[src/rtl/vending_pkg.sv]
// Shared encodings, item/price table constants and state type for the vending controller.
// No logic of its own; helpers are pure combinational functions.
// No flow control involved.
package vending_pkg;

  localparam logic [2:0] CTRL_IDLE   = 3'b001;
  localparam logic [2:0] CTRL_PRICE  = 3'b010;
  localparam logic [2:0] CTRL_OOS    = 3'b011;
  localparam logic [2:0] CTRL_INSERT = 3'b100;
  localparam logic [2:0] CTRL_REFUND = 3'b101;

  localparam logic [7:0] ITEM_A2 = 8'hA2;
  localparam logic [7:0] ITEM_B3 = 8'hB3;
  localparam logic [7:0] ITEM_D5 = 8'hD5;
  localparam logic [7:0] ITEM_E8 = 8'hE8;

  localparam logic [3:0] PRICE_A2 = 4'd5;
  localparam logic [3:0] PRICE_B3 = 4'd4;
  localparam logic [3:0] PRICE_D5 = 4'd9;
  localparam logic [3:0] PRICE_E8 = 4'd3;

  localparam logic [1:0] COIN_NONE    = 2'b00;
  localparam logic [1:0] COIN_QUARTER = 2'b01;
  localparam logic [1:0] COIN_HALF    = 2'b10;
  localparam logic [1:0] COIN_DOLLAR  = 2'b11;

  localparam logic [4:0] MAX_CREDIT = 5'd12;

  typedef enum logic [2:0] {
    ST_IDLE,
    ST_KEY2,
    ST_DISP_PRICE,
    ST_DISP_OOS,
    ST_INSERT,
    ST_REFUND
  } state_t;

  typedef struct packed {
    logic       valid;
    logic [3:0] price;
    logic [1:0] index;
  } price_t;

  function automatic logic [4:0] coin_units(input logic [1:0] v);
    case (v)
      COIN_QUARTER: coin_units = 5'd1;
      COIN_HALF:    coin_units = 5'd2;
      COIN_DOLLAR:  coin_units = 5'd4;
      default:      coin_units = 5'd0;
    endcase
  endfunction

  function automatic logic [2:0] ctrl_of(input state_t s);
    case (s)
      ST_DISP_PRICE: ctrl_of = CTRL_PRICE;
      ST_DISP_OOS:   ctrl_of = CTRL_OOS;
      ST_INSERT:     ctrl_of = CTRL_INSERT;
      ST_REFUND:     ctrl_of = CTRL_REFUND;
      default:       ctrl_of = CTRL_IDLE;
    endcase
  endfunction

endpackage

[src/rtl/vending_price_lut.sv]
// Item code to {valid, price, index} lookup.
// Purely combinational, zero latency.
// No flow control.
module vending_price_lut
  import vending_pkg::*;
(
  input  logic [7:0] code,
  output price_t     info
);

  always_comb begin
    info = '0;
    case (code)
      ITEM_A2: info = '{valid: 1'b1, price: PRICE_A2, index: 2'd0};
      ITEM_B3: info = '{valid: 1'b1, price: PRICE_B3, index: 2'd1};
      ITEM_D5: info = '{valid: 1'b1, price: PRICE_D5, index: 2'd2};
      ITEM_E8: info = '{valid: 1'b1, price: PRICE_E8, index: 2'd3};
      default: info = '0;
    endcase
  end

endmodule

[src/rtl/vending_controller.sv]
// Vending sequencer: key selection, stock check, coin credit, vend and refund.
// All outputs registered; a decision on cycle N inputs appears on cycle N+1.
// No backpressure: strobes are consumed or rejected in the cycle they arrive.
module vending_controller
  import vending_pkg::*;
#(
  parameter int CNT_W          = 32,
  parameter int PRICE_HOLD     = 100000000,
  parameter int OOS_HOLD       = 100000000,
  parameter int REFUND_HOLD    = 150000000,
  parameter int INSERT_TIMEOUT = 500000000
) (
  input  logic       clk,
  input  logic       rst_n,
  input  logic       key_valid,
  input  logic [3:0] key_data,
  input  logic [3:0] stock_ok,
  input  logic       coin_valid,
  input  logic [1:0] coin_value,
  input  logic       cancel,
  output logic [2:0] control,
  output logic [7:0] itemcode,
  output logic [3:0] insertedmoney,
  output logic [3:0] refundmoney,
  output logic       vend,
  output logic [1:0] vend_item,
  output logic       coin_reject
);

  localparam logic [CNT_W-1:0] PRICE_LAST   = CNT_W'(PRICE_HOLD - 1);
  localparam logic [CNT_W-1:0] OOS_LAST     = CNT_W'(OOS_HOLD - 1);
  localparam logic [CNT_W-1:0] REFUND_LAST  = CNT_W'(REFUND_HOLD - 1);
  localparam logic [CNT_W-1:0] TIMEOUT_LAST = CNT_W'(INSERT_TIMEOUT - 1);

  state_t           state, state_n;
  logic [CNT_W-1:0] cnt, cnt_n;
  logic [2:0]       control_n;
  logic [7:0]       itemcode_n;
  logic [3:0]       ins_n, ref_n;
  logic             vend_n, reject_n;
  logic [1:0]       vend_item_n;
  logic [7:0]       lut_code;
  price_t           lut;
  logic [4:0]       sum;
  logic             coin_ok;

  // In KEY2 the candidate code is the first nibble plus the key arriving now.
  assign lut_code = (state == ST_KEY2) ? {itemcode[7:4], key_data} : itemcode;

  vending_price_lut u_lut (
    .code (lut_code),
    .info (lut)
  );

  assign sum = {1'b0, insertedmoney} + coin_units(coin_value);

  always_ff @(posedge clk or negedge rst_n) begin
    if (!rst_n) begin
      state         <= ST_IDLE;
      cnt           <= '0;
      control       <= CTRL_IDLE;
      itemcode      <= '0;
      insertedmoney <= '0;
      refundmoney   <= '0;
      vend          <= 1'b0;
      vend_item     <= '0;
      coin_reject   <= 1'b0;
    end else begin
      state         <= state_n;
      cnt           <= cnt_n;
      control       <= control_n;
      itemcode      <= itemcode_n;
      insertedmoney <= ins_n;
      refundmoney   <= ref_n;
      vend          <= vend_n;
      vend_item     <= vend_item_n;
      coin_reject   <= reject_n;
    end
  end

  always_comb begin
    state_n     = state;
    cnt_n       = cnt + CNT_W'(1);
    itemcode_n  = itemcode;
    ins_n       = insertedmoney;
    ref_n       = refundmoney;
    vend_n      = 1'b0;
    vend_item_n = vend_item;
    reject_n    = coin_valid && (state != ST_INSERT);
    coin_ok     = 1'b0;

    case (state)
      ST_IDLE: begin
        cnt_n = '0;
        if (key_valid) begin
          itemcode_n = {key_data, 4'h0};
          state_n    = ST_KEY2;
        end
      end

      ST_KEY2: begin
        cnt_n = '0;
        if (key_valid) begin
          if (!lut.valid) begin
            itemcode_n = '0;
            state_n    = ST_IDLE;
          end else begin
            itemcode_n = {itemcode[7:4], key_data};
            state_n    = stock_ok[lut.index] ? ST_DISP_PRICE : ST_DISP_OOS;
          end
        end
      end

      ST_DISP_PRICE: begin
        if (cnt == PRICE_LAST) begin
          state_n = ST_INSERT;
          ins_n   = '0;
          cnt_n   = '0;
        end
      end

      ST_DISP_OOS: begin
        if (cnt == OOS_LAST) begin
          state_n    = ST_IDLE;
          itemcode_n = '0;
          cnt_n      = '0;
        end
      end

      ST_INSERT: begin
        if (cancel) begin
          ref_n    = insertedmoney;
          state_n  = ST_REFUND;
          cnt_n    = '0;
          reject_n = coin_valid;
        end else begin
          if (coin_valid) begin
            if (coin_value == COIN_NONE || sum > MAX_CREDIT) begin
              reject_n = 1'b1;
            end else begin
              coin_ok = 1'b1;
              ins_n   = sum[3:0];
              cnt_n   = '0;
              if (sum >= {1'b0, lut.price}) begin
                vend_n      = 1'b1;
                vend_item_n = lut.index;
                ref_n       = sum[3:0] - lut.price;
                state_n     = ST_REFUND;
              end
            end
          end
          // An accepted coin restarts the idle window, so timeout only fires without one.
          if (!coin_ok && cnt == TIMEOUT_LAST) begin
            ref_n   = insertedmoney;
            state_n = ST_REFUND;
            cnt_n   = '0;
          end
        end
      end

      ST_REFUND: begin
        if (cnt == REFUND_LAST) begin
          state_n    = ST_IDLE;
          ins_n      = '0;
          ref_n      = '0;
          itemcode_n = '0;
          cnt_n      = '0;
        end
      end

      default: begin
        state_n = ST_IDLE;
        cnt_n   = '0;
      end
    endcase

    control_n = ctrl_of(state_n);
  end

endmodule

[config.mk]
export PLATFORM = asap7
export DESIGN_NAME = vending_controller
export DESIGN_NICKNAME = d
export VERILOG_FILES = /design/src/rtl/vending_pkg.sv /design/src/rtl/vending_price_lut.sv /design/src/rtl/vending_controller.sv
export SDC_FILE = /design/constraint.sdc
export NUM_CORES = 1
export LEC_CHECK = 0
export ABC_AREA = 1
export BUFFER_PORTS_ARGS = -buffer_cell BUFx2_ASAP7_75t_R
export CORE_MARGIN = 2
export CORE_UTILIZATION = 43
export CORNER = TC
export DETAILED_ROUTE_END_ITERATION = 6
export PLACE_DENSITY = 0.67
export SLEW_MARGIN = 20
export SYNTH_ARGS = -nofsm -noshare
export SYNTH_HDL_FRONTEND = slang
export SYNTH_SLANG_ARGS = --single-unit
[constraint.sdc]
# times in ps, capacitances in fF
create_clock -name clk -period 409 [get_ports clk]
set_input_delay 20.45 -clock clk [delete_from_list [all_inputs] [get_ports clk]]
set_output_delay 20.45 -clock clk [all_outputs]
set_load 5 [all_outputs]
[asap7_excerpts/config.mk]
# Some lines of asap7/config.mk
# The design's config.mk overrides what is set with ?=.
export DONT_USE_CELLS          = *x1p*_ASAP7* *xp*_ASAP7*
export DONT_USE_CELLS          += SDF* ICG*
export IO_PLACER_H             ?= M4
export IO_PLACER_V             ?= M5
export PLACE_DENSITY ?= 0.60
export MIN_ROUTING_LAYER       ?= M2
export MIN_CLK_ROUTING_LAYER   ?= M4
export MAX_ROUTING_LAYER       ?= M7
[asap7_excerpts/tech.lef]
# Some lines of asap7/lef/asap7_tech_1x_201209.lef
LAYER M1
  TYPE ROUTING ;
  DIRECTION VERTICAL ;
  PITCH 0.036 ;
  WIDTH 0.018 ;
END M1
LAYER M2
  TYPE ROUTING ;
  DIRECTION HORIZONTAL ;
  WIDTH 0.018 ;
  PITCH 0.045 0.036 ;
END M2
LAYER M3
  TYPE ROUTING ;
  DIRECTION VERTICAL ;
  PITCH 0.036 ;
  WIDTH 0.018 ;
END M3
LAYER M4
  TYPE ROUTING ;
  DIRECTION HORIZONTAL ;
  PITCH 0.048 ;
  WIDTH 0.024 ;
END M4
LAYER M5
  TYPE ROUTING ;
  DIRECTION VERTICAL ;
  PITCH 0.048 ;
  WIDTH 0.024 ;
END M5
LAYER M6
  TYPE ROUTING ;
  DIRECTION HORIZONTAL ;
  PITCH 0.064 ;
  WIDTH 0.032 ;
END M6
LAYER M7
  TYPE ROUTING ;
  DIRECTION VERTICAL ;
  PITCH 0.064 ;
  WIDTH 0.032 ;
  TYPE ROUTING ;
  DIRECTION VERTICAL ;
END M7
# Some lines of asap7/lef/asap7sc7p5t_28_R_1x_220121a.lef
SITE asap7sc7p5t
  CLASS CORE ;
  SIZE 0.054 BY 0.270 ;
END asap7sc7p5t
[asap7_excerpts/setRC.tcl]
# Some lines of asap7/setRC.tcl
# Resistance in kohm and capacitance in fF, per um of wire. Final timing uses extracted values instead.
set_layer_rc -layer M2 -resistance 4.62311E-02 -capacitance 1.84542E-01
set_layer_rc -layer M3 -resistance 3.63251E-02 -capacitance 1.53955E-01
set_layer_rc -layer M4 -resistance 2.03083E-02 -capacitance 1.89434E-01
set_layer_rc -layer M5 -resistance 1.93005E-02 -capacitance 1.71593E-01
set_layer_rc -layer M6 -resistance 1.18619E-02 -capacitance 1.76146E-01
set_layer_rc -layer M7 -resistance 1.25311E-02 -capacitance 1.47030E-01
set_wire_rc -signal -resistance 3.23151E-02 -capacitance 1.73323E-01
set_wire_rc -clock -resistance 5.13971E-02 -capacitance 1.44549E-01
[asap7_excerpts/cells.lib]
/* Excerpt of the cell library that the flow read, with its values unchanged. Cells: for some kinds
   of gate, the type with the most instances after synthesis (run 1). It also covers part of the
   worst setup path after synthesis (run 1). Delay tables are given for some arcs of that path, cut
   to the rows and columns near its slews and loads. Units and nominal conditions, the same in each
   file, are given once. Other cells, attributes and tables are omitted. */
/* asap7/lib/NLDM/asap7sc7p5t_INVBUF_RVT_TT_nldm_220122.lib.gz */
library (asap7sc7p5t_INVBUF_RVT_TT_nldm_211120) {
  delay_model : table_lookup;
  capacitive_load_unit (1,ff);
  leakage_power_unit : "1pW";
  time_unit : "1ps";
  voltage_unit : "1V";
  nom_temperature : 25;
  nom_voltage : 0.7;
  operating_conditions (PVT_0P7V_25C) {
    process : 1;
    temperature : 25;
    voltage : 0.7;
  }
  cell (INVx1_ASAP7_75t_R) {
    area : 0.04374;
    leakage_power () {
      value : 51.1588;
    }
    pin (Y) {
      direction : output;
      function : "!A";
    }
    pin (A) {
      direction : input;
      capacitance : 0.619928;
    }
  }
}
/* asap7/lib/NLDM/asap7sc7p5t_OA_RVT_TT_nldm_211120.lib.gz */
library (asap7sc7p5t_OA_RVT_TT_nldm_211120) {
  lu_table_template (delay_template_7x7_x1) {
    variable_1 : input_net_transition;
    variable_2 : total_output_net_capacitance;
  }
  cell (OAI21x1_ASAP7_75t_R) {
    area : 0.11664;
    leakage_power () {
      value : 140.085;
    }
    pin (Y) {
      direction : output;
      function : "(!A1 * !A2) + (!B)";
      timing () {
        related_pin : "A1";
        timing_sense : negative_unate;
        timing_type : combinational;
        cell_fall (delay_template_7x7_x1) {
          index_1 ("20, 40");
          index_2 ("0.72, 1.44, 2.88, 5.76");
          values ( \
            "10.4612, 12.9974, 17.48, 25.8351", \
            "12.9795, 16.0822, 21.3603, 30.4874" \
          );
        }
      }
    }
    pin (A1) {
      direction : input;
      capacitance : 1.1124;
    }
    pin (A2) {
      direction : input;
      capacitance : 0.952497;
    }
    pin (B) {
      direction : input;
      capacitance : 1.25069;
    }
  }
}
/* asap7/lib/NLDM/asap7sc7p5t_SEQ_RVT_TT_nldm_220123.lib */
library (asap7sc7p5t_SEQ_RVT_TT_nldm_220123) {
  lu_table_template (delay_template_7x7) {
    variable_1 : input_net_transition;
    variable_2 : total_output_net_capacitance;
  }
  cell (DFFASRHQNx1_ASAP7_75t_R) {
    area : 0.37908;
    leakage_power () {
      value : 288.555;
    }
    pin (QN) {
      direction : output;
      function : "IQN";
      timing () {
        related_pin : "CLK";
        timing_sense : non_unate;
        timing_type : rising_edge;
        cell_fall (delay_template_7x7) {
          index_1 ("5, 10");
          index_2 ("2.88, 5.76");
          values ( \
            "67.2161, 80.6453", \
            "68.9454, 82.3745" \
          );
        }
      }
    }
    pin (CLK) {
      direction : input;
      capacitance : 0.462899;
    }
    pin (D) {
      direction : input;
      capacitance : 0.561679;
    }
    pin (RESETN) {
      direction : input;
      capacitance : 0.73979;
    }
    pin (SETN) {
      direction : input;
      capacitance : 1.07945;
    }
    ff (IQN,IQNN) {
      clear : "!SETN";
      clocked_on : "CLK";
      next_state : "!D";
      preset : "!RESETN";
    }
  }
}
/* asap7/lib/NLDM/asap7sc7p5t_SIMPLE_RVT_TT_nldm_211120.lib.gz */
library (asap7sc7p5t_SIMPLE_RVT_TT_nldm_211120) {
  lu_table_template (delay_template_7x7_x1) {
    variable_1 : input_net_transition;
    variable_2 : total_output_net_capacitance;
  }
  cell (FAx1_ASAP7_75t_R) {
    area : 0.20412;
    pin (CON) {
      direction : output;
      function : "(!A * !B) + (!A * !CI) + (!B * !CI)";
    }
    pin (SN) {
      direction : output;
      function : "(A * B * !CI) + (A * !B * CI) + (!A * B * CI) + (!A * !B * !CI)";
      timing () {
        related_pin : "B";
        timing_sense : non_unate;
        timing_type : combinational;
        cell_fall (delay_template_7x7_x1) {
          index_1 ("20, 40");
          index_2 ("1.44, 2.88");
          values ( \
            "55.1038, 82.0591", \
            "61.1132, 88.0844" \
          );
        }
      }
    }
    pin (A) {
      direction : input;
      capacitance : 1.82696;
    }
    pin (B) {
      direction : input;
      capacitance : 1.99671;
    }
    pin (CI) {
      direction : input;
      capacitance : 1.49446;
    }
  }
  cell (NAND2x1_ASAP7_75t_R) {
    area : 0.08748;
    leakage_power () {
      value : 91.2355;
    }
    pin (Y) {
      direction : output;
      function : "(!A) + (!B)";
      timing () {
        related_pin : "B";
        timing_sense : negative_unate;
        timing_type : combinational;
        cell_fall (delay_template_7x7_x1) {
          index_1 ("20, 40, 80");
          index_2 ("0.72, 1.44, 2.88, 5.76");
          values ( \
            "10.2158, 13.1088, 17.7457, 25.9856", \
            "12.9037, 16.8992, 23.1671, 32.7547", \
            "15.9811, 21.3879, 30.0204, 43.0511" \
          );
        }
      }
    }
    pin (A) {
      direction : input;
      capacitance : 0.990183;
    }
    pin (B) {
      direction : input;
      capacitance : 0.990331;
    }
  }
  cell (NOR2x1_ASAP7_75t_R) {
    area : 0.08748;
    leakage_power () {
      value : 82.0628;
    }
    pin (Y) {
      direction : output;
      function : "(!A * !B)";
      timing () {
        related_pin : "B";
        timing_sense : negative_unate;
        timing_type : combinational;
        cell_fall (delay_template_7x7_x1) {
          index_1 ("20, 40, 80");
          index_2 ("1.44, 2.88");
          values ( \
            "14.8341, 19.867", \
            "19.5744, 26.2043", \
            "25.9605, 35.1044" \
          );
        }
      }
    }
    pin (A) {
      direction : input;
      capacitance : 1.00136;
    }
    pin (B) {
      direction : input;
      capacitance : 1.01718;
    }
  }
}
; ---- The excerpt's cells in the synthesized netlist (run 1)
[synth_cells_by_type]
columns = cell, count, area_um2
row1 = INVx1, 92, 4.024
row2 = NAND2x1, 61, 5.336
row3 = DFFASRHQNx1, 56, 21.228
row4 = NOR2x1, 54, 4.724
row5 = OAI21x1, 42, 4.899
row6 = FAx1, 2, 0.408
row7 = other types (25), 189, 20.135
row8 = all cells, 496, 60.755

; ---- Slew, load and delay along the worst setup path after synthesis (run 1)
; OpenSTA, ideal clock, no wires.
[synth_path_start]
kind = reg2reg
launch_clk_at_ps = 0.0
[synth_path_arcs]
columns = cell, arc, edges, input_transition_ps, fanout, output_load_fF, cell_delay_ps, t_out_ps
row1 = DFFASRHQNx1, CLK to QN, rise to fall, 0.0, 5, 5.25, 76.5, 76.5
row2 = NAND2x2, B to Y, fall to rise, 53.2, 8, 9.14, 41.3, 117.8
row3 = NOR2x1, B to Y, rise to fall, 53.1, 2, 1.56, 22.3, 140.1
row4 = NAND2x1, B to Y, fall to rise, 23.3, 2, 1.95, 19.9, 160.0
row5 = NAND2x1, B to Y, rise to fall, 23.7, 3, 2.64, 17.9, 177.9
row6 = INVx1, A to Y, fall to rise, 22.5, 1, 0.47, 10.8, 188.7
row7 = AND5x1, B to Y, rise to rise, 11.4, 2, 3.01, 47.4, 236.0
row8 = FAx1, B to SN, rise to fall, 36.1, 3, 2.70, 83.5, 319.5
row9 = INVx1, A to Y, fall to rise, 67.2, 1, 1.11, 22.8, 342.4
row10 = OAI21x1, A1 to Y, rise to fall, 26.4, 2, 1.94, 15.6, 358.0
row11 = OAI21x1, A2 to Y, fall to rise, 20.2, 8, 8.40, 44.3, 402.3
row12 = NAND2x1, B to Y, rise to fall, 78.8, 1, 1.25, 19.8, 422.2
row13 = OAI21x1, B to Y, fall to rise, 24.8, 1, 0.56, 10.3, 432.5
[synth_capture]
arrival_time_ps = 432.5
t_required_ps = 381.6
slack_ps = -50.9

==> results_tabular.tex, run 1 <==
\begin{tabular}{lr}
\hline
Metric & Value \\
\hline
\multicolumn{2}{l}{\textbf{Outcome}} \\
Outcome & finished clean \\
\multicolumn{2}{l}{\textbf{Floorplan}} \\
Overall die area & 252 um\^{}2 \\
Count of pins on the block boundary & 38 \\
Width of the chip & 15.9 um \\
Core outline area & 137 um\^{}2 \\
Chip height & 15.9 um \\
Site row count & 43 \\
Initial Utilization & $\sim$44\% \\
\multicolumn{2}{l}{\textbf{STA}} \\
Period Utilization, post-route & a little over nine tenths \\
Tightest Pin Transition & around 130 ps \\
Final hold violation count & 0 \\
Final critical delay including setup and external delays & slightly below 400 ps \\
Final count of pins violating max slew & 0 \\
Largest clock skew in the final design & $\sim$5.7 ps \\
Worst-case headroom to the max-slew limit & 58.5\% \\
Final setup violation count & 0 \\
Max Freq & about 2500 MHz \\
\multicolumn{2}{l}{\textbf{Clock tree}} \\
Cell chosen for the clock root & BUFx4\_ASAP7\_75t\_R \\
Clock-pin transition on the worst setup and hold timing paths & roughly 32 ps \\
Buffer depth of the longest clock path & 2 \\
Worst skew pair latency & just over 60 ps \\
CTS tree & built \\
CTS sink count & 56 \\
Number of levels the H-tree was split into & 2 \\
Clock buffer count from CTS & 5 \\
\multicolumn{2}{l}{\textbf{Routing}} \\
\# DRC & 0 \\
Per-cell routed wire length & 1.64 um \\
Ratio of routed vias to standard cells & between 6 and 7 \\
Overall via count from detail\_route & roughly 4400 \\
Number of search-and-repair iterations in the first detailed-routing pass & 4 \\
ANT nets after route & 0 \\
DRT iter0 DRCs & 61 \\
Sum of routed wire length over all layers & between 1000 and 1500 um \\
\multicolumn{2}{l}{\textbf{Global route}} \\
Final global-route overflow total & 0 \\
Maximum number of pins on one net before global-route repair & 29 \\
Global-route usage over all layers & between 5 and 6\% \\
First-pass GRT wire length & just under 2000 um \\
Number of global-route vias before repair & between 4000 and 5000 \\
\multicolumn{2}{l}{\textbf{Setup path}} \\
Worst-path maximum fanout & 7 \\
Endpoint kind of the worst setup timing path & register \\
Critical path start-end classification & reg -> reg \\
R2r worst-path depth & 11 \\
Data required time at the worst endpoint & around 450 ps \\
Worst flop-to-flop path startpoint & control[2] \\
Type of element launching the critical path & register \\
Worst endpoint data arrival time & roughly 440 ps \\
Worst R2R End & refundmoney[0] \\
Setup crit start & control[2] \\
Minimum setup slack among reg-to-reg paths & about 14 ps \\
\multicolumn{2}{l}{\textbf{Min path}} \\
Worst hold path class & in -> reg \\
Worst hold path startpoint & stock\_ok[0] \\
Instance count along the most critical hold path & 6 \\
Destination of the worst hold path & state[0] \\
\multicolumn{2}{l}{\textbf{Synth}} \\
Cell area after synthesis & roughly 61 um\^{}2 \\
Synthesized netlist cell count & approximately 500 \\
Sequential share of the synthesized area & between 30\% and 40\% \\
Yosys warns & 1 \\
Synth cell types & 31 \\
Register bit count reported by yosys & 56 \\
Mean instance size in the synthesized netlist & approximately 0.12 um\^{}2 \\
\multicolumn{2}{l}{\textbf{Final layout}} \\
Design Area, Final & roughly 73 um\^{}2 \\
Area growth from synthesis to layout & 20.2\% \\
Final standard cell utilization of the core & a little over half \\
Net total in the final layout & roughly 650 \\
Fraction of final layout cells with drive strength greater than 1 & roughly a quarter \\
Fin cells & approximately 700 \\
Number of antenna repair diodes & 0 \\
Layout filler cell count & about 740 \\
\multicolumn{2}{l}{\textbf{Placement}} \\
Placed wire-length estimate after detailed placement & between 900 and 1000 um \\
Final Wtd Congestion & approximately 0.55 \\
Placed cells & between 600 and 700 \\
IO buf count & 37 \\
Post-placement cell area & 69.3 um\^{}2 \\
\multicolumn{2}{l}{\textbf{Power}} \\
Static Leak & approximately 61 nW \\
VDD IR-drop max & roughly 0.0015 V \\
Ratio of total power to cell area & around 3100 mW/mm\^{}2 \\
Total chip power & between 0.2 and 0.25 mW \\
\multicolumn{2}{l}{\textbf{Flow run}} \\
Number of violations of the max-capacitance limit & 0 \\
\hline
\end{tabular}
[kinds of logic after synthesis]
group / count (synthesis) / share of synthesized area [%]
simple gates: 227 / 35.9
compound gates: 90 / 16.1
xor+xnor: 16 / 4.25
other cells: 1 / 0.0720
flops: 56 / 34.9
buf+inv: 104 / 8.09
fa+ha+maj: 2 / 0.672
[how the worst max path moves through the flow]
stage	end	slack, ps
6_report	refundmoney[0]	14
5_1_grt	refundmoney[2]	-3
3_5_place_dp	refundmoney[3]	-6
2_1_floorplan	refundmoney[0]	-45
4_1_cts	refundmoney[3]	0.9
3_3_place_gp	refundmoney[1]	2
[layer usage]
| layer | GRT usage, % | up-vias | wire length [um] |
|---|---|---|---|
| M5 | 1.73 | 0 | 37 |
| M2 | 12.8 | 2443 | 446 |
| M3 | 12.6 | 160 | 625 |
| M7 | 0 | - | 0 |
| M1 | - | 1781 | - |
| M6 | 0 | 0 | 0 |
| M4 | 1.15 | 32 | 70 |
[cell type report]
| cell class | count | area, um^2 | area share [%] |
|---|---|---|---|
| repair buffers | 80 | 6.65 | 9.11 |
| clock buffers | 6 | 0.685 | 0.939 |
| tie cells | 56 | 2.45 | 3.36 |
| well taps | 86 | 2.51 | 3.44 |
| clock inverters | 1 | 0.102 | 0.140 |
| inverters | 97 | 4.37 | 5.99 |
| flip-flops and latches | 56 | 21.2 | 29.1 |
| multi-input cells | 335 | 35.0 | 48.0 |
[state kept, by name (all words and copies together), names as in the netlist]
name and count:
insertedmoney 4, control 2, itemcode 8, vend 1, refundmoney 4, coin_reject 1, vend_item 2, cnt 32
state 2
[worst max-delay path, stage by stage, from the launching register on]
cell                     delay (ps)
DFFASRHQNx1_ASAP7_75t_R          78
NAND2x2_ASAP7_75t_R              21
BUFx6f_ASAP7_75t_R               25
NOR3x2_ASAP7_75t_R               15
NOR2x1_ASAP7_75t_R               22
AND5x2_ASAP7_75t_R               49
FAx1_ASAP7_75t_R                 55
INVx1_ASAP7_75t_R                18
OAI21x1_ASAP7_75t_R              20
OAI21x1_ASAP7_75t_R              30
BUFx3_ASAP7_75t_R                30
OAI21x1_ASAP7_75t_R              12
[Yosys cell counts (all sizes together)]
cell type  number  area, um^2
BUF             7       0.554
TIEHI           1      0.0437
FA              2       0.408
OR2             1      0.0875
INV            97        4.36
DFFASRHQN      56        21.2
OA21           12        1.22
NOR3            6       0.962
AND5            8       0.933
XNOR2           2       0.335
AND3           26        2.27
AND4           10        1.02
OAI22           1       0.146
NAND2          66        6.07
OAI21          42        4.90
NOR2           56        5.02
XOR2           14        2.25
AOI21          15        1.75
AND2           33        2.89
NAND3           7        1.25
AO21           20        1.75
OR4             5       0.510
OR3             9       0.802
[metrics by stage]
| stage | setup TNS, ps | worst slack [ps] | hold slack, ps |
|---|---|---|---|
| finish | 0 | 14.3 | 5.70 |
| global route | -7.69 | -2.65 | 2.69 |
| CTS | 0 | 0.891 | 0.235 |
| detailed placement | -21.2 | -5.75 | 46.7 |
| global placement | 0 | 2.12 | 46.0 |
| floorplan | -207 | -45.2 | -6.22 |
[power by group]
part	internal (mW)	switching [mW]
Clock	0.0322	0.0529
Combinational	0.0147	0.0288
Sequential	0.0997	0.00140
[what timing repair did]
action | in CTS | in global routing
gates resized for setup | 0 | 7
endpoints found under the setup margin | 4 | 8
hold buffers | 14 | 1
pin swaps | 1 | 9
setup buffers | 2 | 14
endpoints found under the hold margin | 37 | 1
[layout by cell type, fill, tap and decap left out]
master,synthesis,layout
BUFx8_ASAP7_75t_R,0,1
DFFASRHQNx1_ASAP7_75t_R,56,56
AND2x2_ASAP7_75t_R,33,33
BUFx4_ASAP7_75t_R,0,5
XNOR2x1_ASAP7_75t_R,1,1
OAI22x1_ASAP7_75t_R,1,1
NAND2x2_ASAP7_75t_R,5,7
NOR2x2_ASAP7_75t_R,2,2
OR4x1_ASAP7_75t_R,5,5
NOR3x1_ASAP7_75t_R,6,5
INVx4_ASAP7_75t_R,0,1
OR3x1_ASAP7_75t_R,8,7
INVx3_ASAP7_75t_R,3,2
NAND3x2_ASAP7_75t_R,1,1
AND4x1_ASAP7_75t_R,10,10
AND5x1_ASAP7_75t_R,8,7
INVx2_ASAP7_75t_R,2,2
INVx1_ASAP7_75t_R,92,92
NAND2x1_ASAP7_75t_R,61,59
AND5x2_ASAP7_75t_R,0,1
NAND3x1_ASAP7_75t_R,6,6
XOR2x2_ASAP7_75t_R,14,14
NOR2x1_ASAP7_75t_R,54,54
BUFx6f_ASAP7_75t_R,0,7
FAx1_ASAP7_75t_R,2,2
TIEHIx1_ASAP7_75t_R,1,56
OAI21x1_ASAP7_75t_R,42,42
OR2x2_ASAP7_75t_R,1,1
AO21x1_ASAP7_75t_R,20,20
OR3x2_ASAP7_75t_R,1,2
INVx5_ASAP7_75t_R,0,1
AND3x1_ASAP7_75t_R,26,26
BUFx3_ASAP7_75t_R,3,21
AOI21x1_ASAP7_75t_R,15,15
OA21x2_ASAP7_75t_R,12,12
XNOR2x2_ASAP7_75t_R,1,1
BUFx2_ASAP7_75t_R,4,52
NOR3x2_ASAP7_75t_R,0,1
No activity file was read; power rests on OpenSTA's default activity.
==> run 2, diff against run 1 <==
--- a/config.mk
+++ b/config.mk
@@ -8,10 +8,10 @@
 export ABC_AREA = 1
 export BUFFER_PORTS_ARGS = -buffer_cell BUFx2_ASAP7_75t_R
 export CORE_MARGIN = 2
-export CORE_UTILIZATION = 43
+export CORE_UTILIZATION = 55
 export CORNER = TC
 export DETAILED_ROUTE_END_ITERATION = 6
-export PLACE_DENSITY = 0.67
+export PLACE_DENSITY = 0.81
 export SLEW_MARGIN = 20
 export SYNTH_ARGS = -nofsm -noshare
 export SYNTH_HDL_FRONTEND = slang
==> run 2 against run 1 <==
Against the previous run:
- largest power group unchanged
- critical path depth stayed put
- highest routed layer unchanged
- via count rose by 0.61%
- sequential power about the same
- count of clock-buffer cells in the layout increased by 1
- global-route usage increased by 0.68 points
- cell count is 2.2% lower
- die area down 17%
- clock power shrank 13%
- flip-flop and latch count unchanged
==> results_tabular.tex, run 2 (synthesized netlist as in run 1, its figures left out) <==
\begin{tabular}{lr}
\hline
Metric & Value \\
\hline
\multicolumn{2}{l}{\textbf{Floorplan}} \\
Site row count & 38 (was 43) \\
Width of the chip & 14.5 um (was 15.9 um) \\
Chip height & 14.5 um (was 15.9 um) \\
Overall die area & 211 um\^{}2 (was 252 um\^{}2) \\
Count of pins on the block boundary & 38 (unchanged) \\
Initial Utilization & 56.8\% (was 44.2\%) \\
Core outline area & 107 um\^{}2 (was 137 um\^{}2) \\
\multicolumn{2}{l}{\textbf{Clock tree}} \\
Clock buffer count from CTS & 5 (unchanged) \\
Worst skew pair latency & 60 ps (was 62 ps) \\
CTS tree & built (unchanged) \\
Clock-pin transition on the worst setup and hold timing paths & 51 ps (was 32 ps) \\
CTS sink count & 56 (unchanged) \\
Buffer depth of the longest clock path & 2 (unchanged) \\
Number of levels the H-tree was split into & 2 (unchanged) \\
Cell chosen for the clock root & BUFx2\_ASAP7\_75t\_R (was BUFx4\_ASAP7\_75t\_R) \\
\multicolumn{2}{l}{\textbf{STA}} \\
RSZ-0062 raised after global routing & yes \\
Period Utilization, post-route & 98.3\% (was 96.5\%) \\
Final critical delay including setup and external delays & 402 ps (was 395 ps) \\
Tightest Pin Transition & 133 ps (about the same) \\
Max Freq & 2490 MHz (was 2530 MHz) \\
Final hold violation count & 0 (unchanged) \\
Final count of pins violating max slew & 0 (unchanged) \\
Final setup violation count & 0 (unchanged) \\
Worst-case headroom to the max-slew limit & 58.6\% (was 58.5\%) \\
Final critical-path setup slack & 6.93 ps (was 14.3 ps) \\
Largest clock skew in the final design & 7.52 ps (was 5.73 ps) \\
\multicolumn{2}{l}{\textbf{Routing}} \\
Per-cell routed wire length & 1.63 um (was 1.64 um) \\
M4 routed wirelength & 72 um (was 70 um) \\
ANT nets after route & 0 (unchanged) \\
M3 Wirelength & 637 um (was 625 um) \\
Ratio of routed vias to standard cells & 6.34 (was 6.16) \\
Number of search-and-repair iterations in the first detailed-routing pass & 2 (was 4) \\
DRT iter0 DRCs & 54 (was 61) \\
Top routing layer used & M5 (unchanged) \\
Overall via count from detail\_route & 4443 (was 4416) \\
Sum of routed wire length over all layers & 1140 um (was 1180 um) \\
\# DRC & 0 (unchanged) \\
M2 layer wirelength in the final routing & 412 um (was 446 um) \\
\multicolumn{2}{l}{\textbf{Setup path}} \\
Data required time at the worst endpoint & 453 ps (was 455 ps) \\
Minimum setup slack among reg-to-reg paths & 7 ps (was 14 ps) \\
Critical path start-end classification & reg -> reg (unchanged) \\
Type of element launching the critical path & register (unchanged) \\
Worst endpoint data arrival time & 446 ps (was 440 ps) \\
Worst-path maximum fanout & 7 (unchanged) \\
Worst flop-to-flop path startpoint & state[1] (was control[2]) \\
Setup crit start & state[1] (was control[2]) \\
Endpoint kind of the worst setup timing path & register (unchanged) \\
\multicolumn{2}{l}{\textbf{Placement}} \\
Placed wire-length estimate after detailed placement & 919 um (was 935 um) \\
Post-placement worst setup slack & -5.21 ps (was -5.75 ps) \\
IO buf count & 37 (unchanged) \\
Post-placement cell area & 68.7 um\^{}2 (was 69.3 um\^{}2) \\
Final Wtd Congestion & 0.561 (was 0.545) \\
\multicolumn{2}{l}{\textbf{Power}} \\
Clock group share of total power & 34.1\% (was 37.0\%) \\
VDD IR-drop max & 0.00160 V (was 0.00154 V) \\
Internal Power & 0.138 mW (was 0.147 mW) \\
Sw Share & 36.6\% (was 36.2\%) \\
Gate power share & 19.6\% (was 18.9\%) \\
Net switching component of the power & 0.0797 mW (was 0.0831 mW) \\
Static Leak & 58.4 nW (was 60.8 nW) \\
Ratio of total power to cell area & 3030 mW/mm\^{}2 (was 3150 mW/mm\^{}2) \\
Power share of the sequential group & 46.3\% (was 44.0\%) \\
\multicolumn{2}{l}{\textbf{Final layout}} \\
Commonest cells after routing, fill and taps aside & INVx1\_ASAP7\_75t\_R (92), NAND2x1\_ASAP7\_75t\_R (60), BUFx2\_ASAP7\_75t\_R (60), DFFASRHQNx1\_ASAP7\_75t\_R (56), TIEHIx1\_ASAP7\_75t\_R (56) (was INVx1\_ASAP7\_75t\_R (92), NAND2x1\_ASAP7\_75t\_R (59), DFFASRHQNx1\_ASAP7\_75t\_R (56), TIEHIx1\_ASAP7\_75t\_R (56), NOR2x1\_ASAP7\_75t\_R (54)) \\
Area growth from synthesis to layout & 18.0\% (was 20.2\%) \\
Net total in the final layout & 641 (was 648) \\
Number of antenna repair diodes & 0 (unchanged) \\
Fraction of final layout cells with drive strength greater than 1 & 25.6\% (was 26.5\%) \\
Flip-flop count of the largest register, all copies and words added & 32 (unchanged) \\
Biggest register & cnt (unchanged) \\
Design Area, Final & 71.7 um\^{}2 (was 73.0 um\^{}2) \\
Commonest non-fill, non-tap cell in the layout & INVx1\_ASAP7\_75t\_R (unchanged) \\
Top Registers & cnt (32), itemcode (8) (unchanged) \\
\multicolumn{2}{l}{\textbf{Flow run}} \\
Number of violations of the max-capacitance limit & 0 (unchanged) \\
\multicolumn{2}{l}{\textbf{Global route}} \\
First-pass GRT wire length & 1880 um (was 1950 um) \\
Number of global-route vias before repair & 4160 (was 4187) \\
Global-route usage over all layers & 6.54\% (was 5.85\%) \\
Maximum number of pins on one net before global-route repair & 29 (unchanged) \\
Final global-route overflow total & 0 (unchanged) \\
\multicolumn{2}{l}{\textbf{Outcome}} \\
Outcome & finished clean (unchanged) \\
\multicolumn{2}{l}{\textbf{Min path}} \\
Worst hold path startpoint & key\_valid (was stock\_ok[0]) \\
Worst hold path class & in -> reg (unchanged) \\
\hline
\end{tabular}
## run 2: layout make-up
type / instances / area [um^2]
clock buffers: 7 / 0.612
clock inverters: 1 / 0.0875
fillers: 556 / 35.2
inverters: 97 / 4.37
multi-input cells: 335 / 34.9
flip-flops and latches: 56 / 21.2
well taps: 76 / 2.22
tie cells: 56 / 2.45
repair buffers: 73 / 5.77
## run 2: final timing paths
kind,to,depth (start not counted)
setup reg to reg,refundmoney[1],11
hold / removal,state[0],5
setup / recovery,refundmoney[1],11
hold reg to reg,insertedmoney[2],1
min in group asynchronous,control[0],6
max in group asynchronous,cnt[26],6
## run 2: metal layers
layer	global-route usage, %	vias to the layer above
M7	0	-
M6	0	0
M5	1.22	0
M4	1.18	26
M3	14.8	176
M2	14.1	2474
M1	-	1767
## run 2: power by group through the flow
| stage | clock [mW] | combinational (mW) | sequential, mW |
|---|---|---|---|
| 2_1_floorplan | 0 | 0.0290 | 0.104 |
| 3_3_place_gp | 0 | 0.0391 | 0.105 |
| 3_5_place_dp | 0 | 0.0394 | 0.105 |
| 4_1_cts | 0.0762 | 0.0421 | 0.101 |
| 5_1_grt | 0.0807 | 0.0449 | 0.101 |
| 6_report | 0.0741 | 0.0426 | 0.101 |
## run 2: per-stage QoR
| stage | instances | util, % | setup TNS [ps] | hold WS (ps) | power (mW) |
|---|---|---|---|---|---|
| finish | 701 | 67.0 | 0 | 3.24 | 0.217 |
| global route | 701 | 67.0 | -29.2 | 0.729 | 0.226 |
| CTS | 694 | 66.3 | 0 | 1.52 | 0.219 |
| detailed placement | 667 | 64.3 | -11.9 | 47.1 | 0.144 |
| global placement | 667 | 64.3 | 0 | 46.0 | 0.144 |
| floorplan | 551 | - | -207 | -6.22 | 0.133 |
## run 2: repair_timing
action	in CTS	in global routing
gates resized for setup	1	3
hold buffers	16	1
setup endpoints to repair	8	8
hold endpoints to repair	39	1
setup buffers	3	6
gates cloned	0	0
pin swaps	1	11
## run 2: critical path, cell delays in order, from the launching register on
cell	delay, ps
DFFASRHQNx1_ASAP7_75t_R	84
NAND2x2_ASAP7_75t_R	25
BUFx6f_ASAP7_75t_R	26
NOR3x2_ASAP7_75t_R	15
NOR2x1_ASAP7_75t_R	21
AND5x2_ASAP7_75t_R	47
FAx1_ASAP7_75t_R	56
INVx1_ASAP7_75t_R	20
OAI21x1_ASAP7_75t_R	21
OAI21x1_ASAP7_75t_R	27
BUFx3_ASAP7_75t_R	30
OAI21x1_ASAP7_75t_R	12
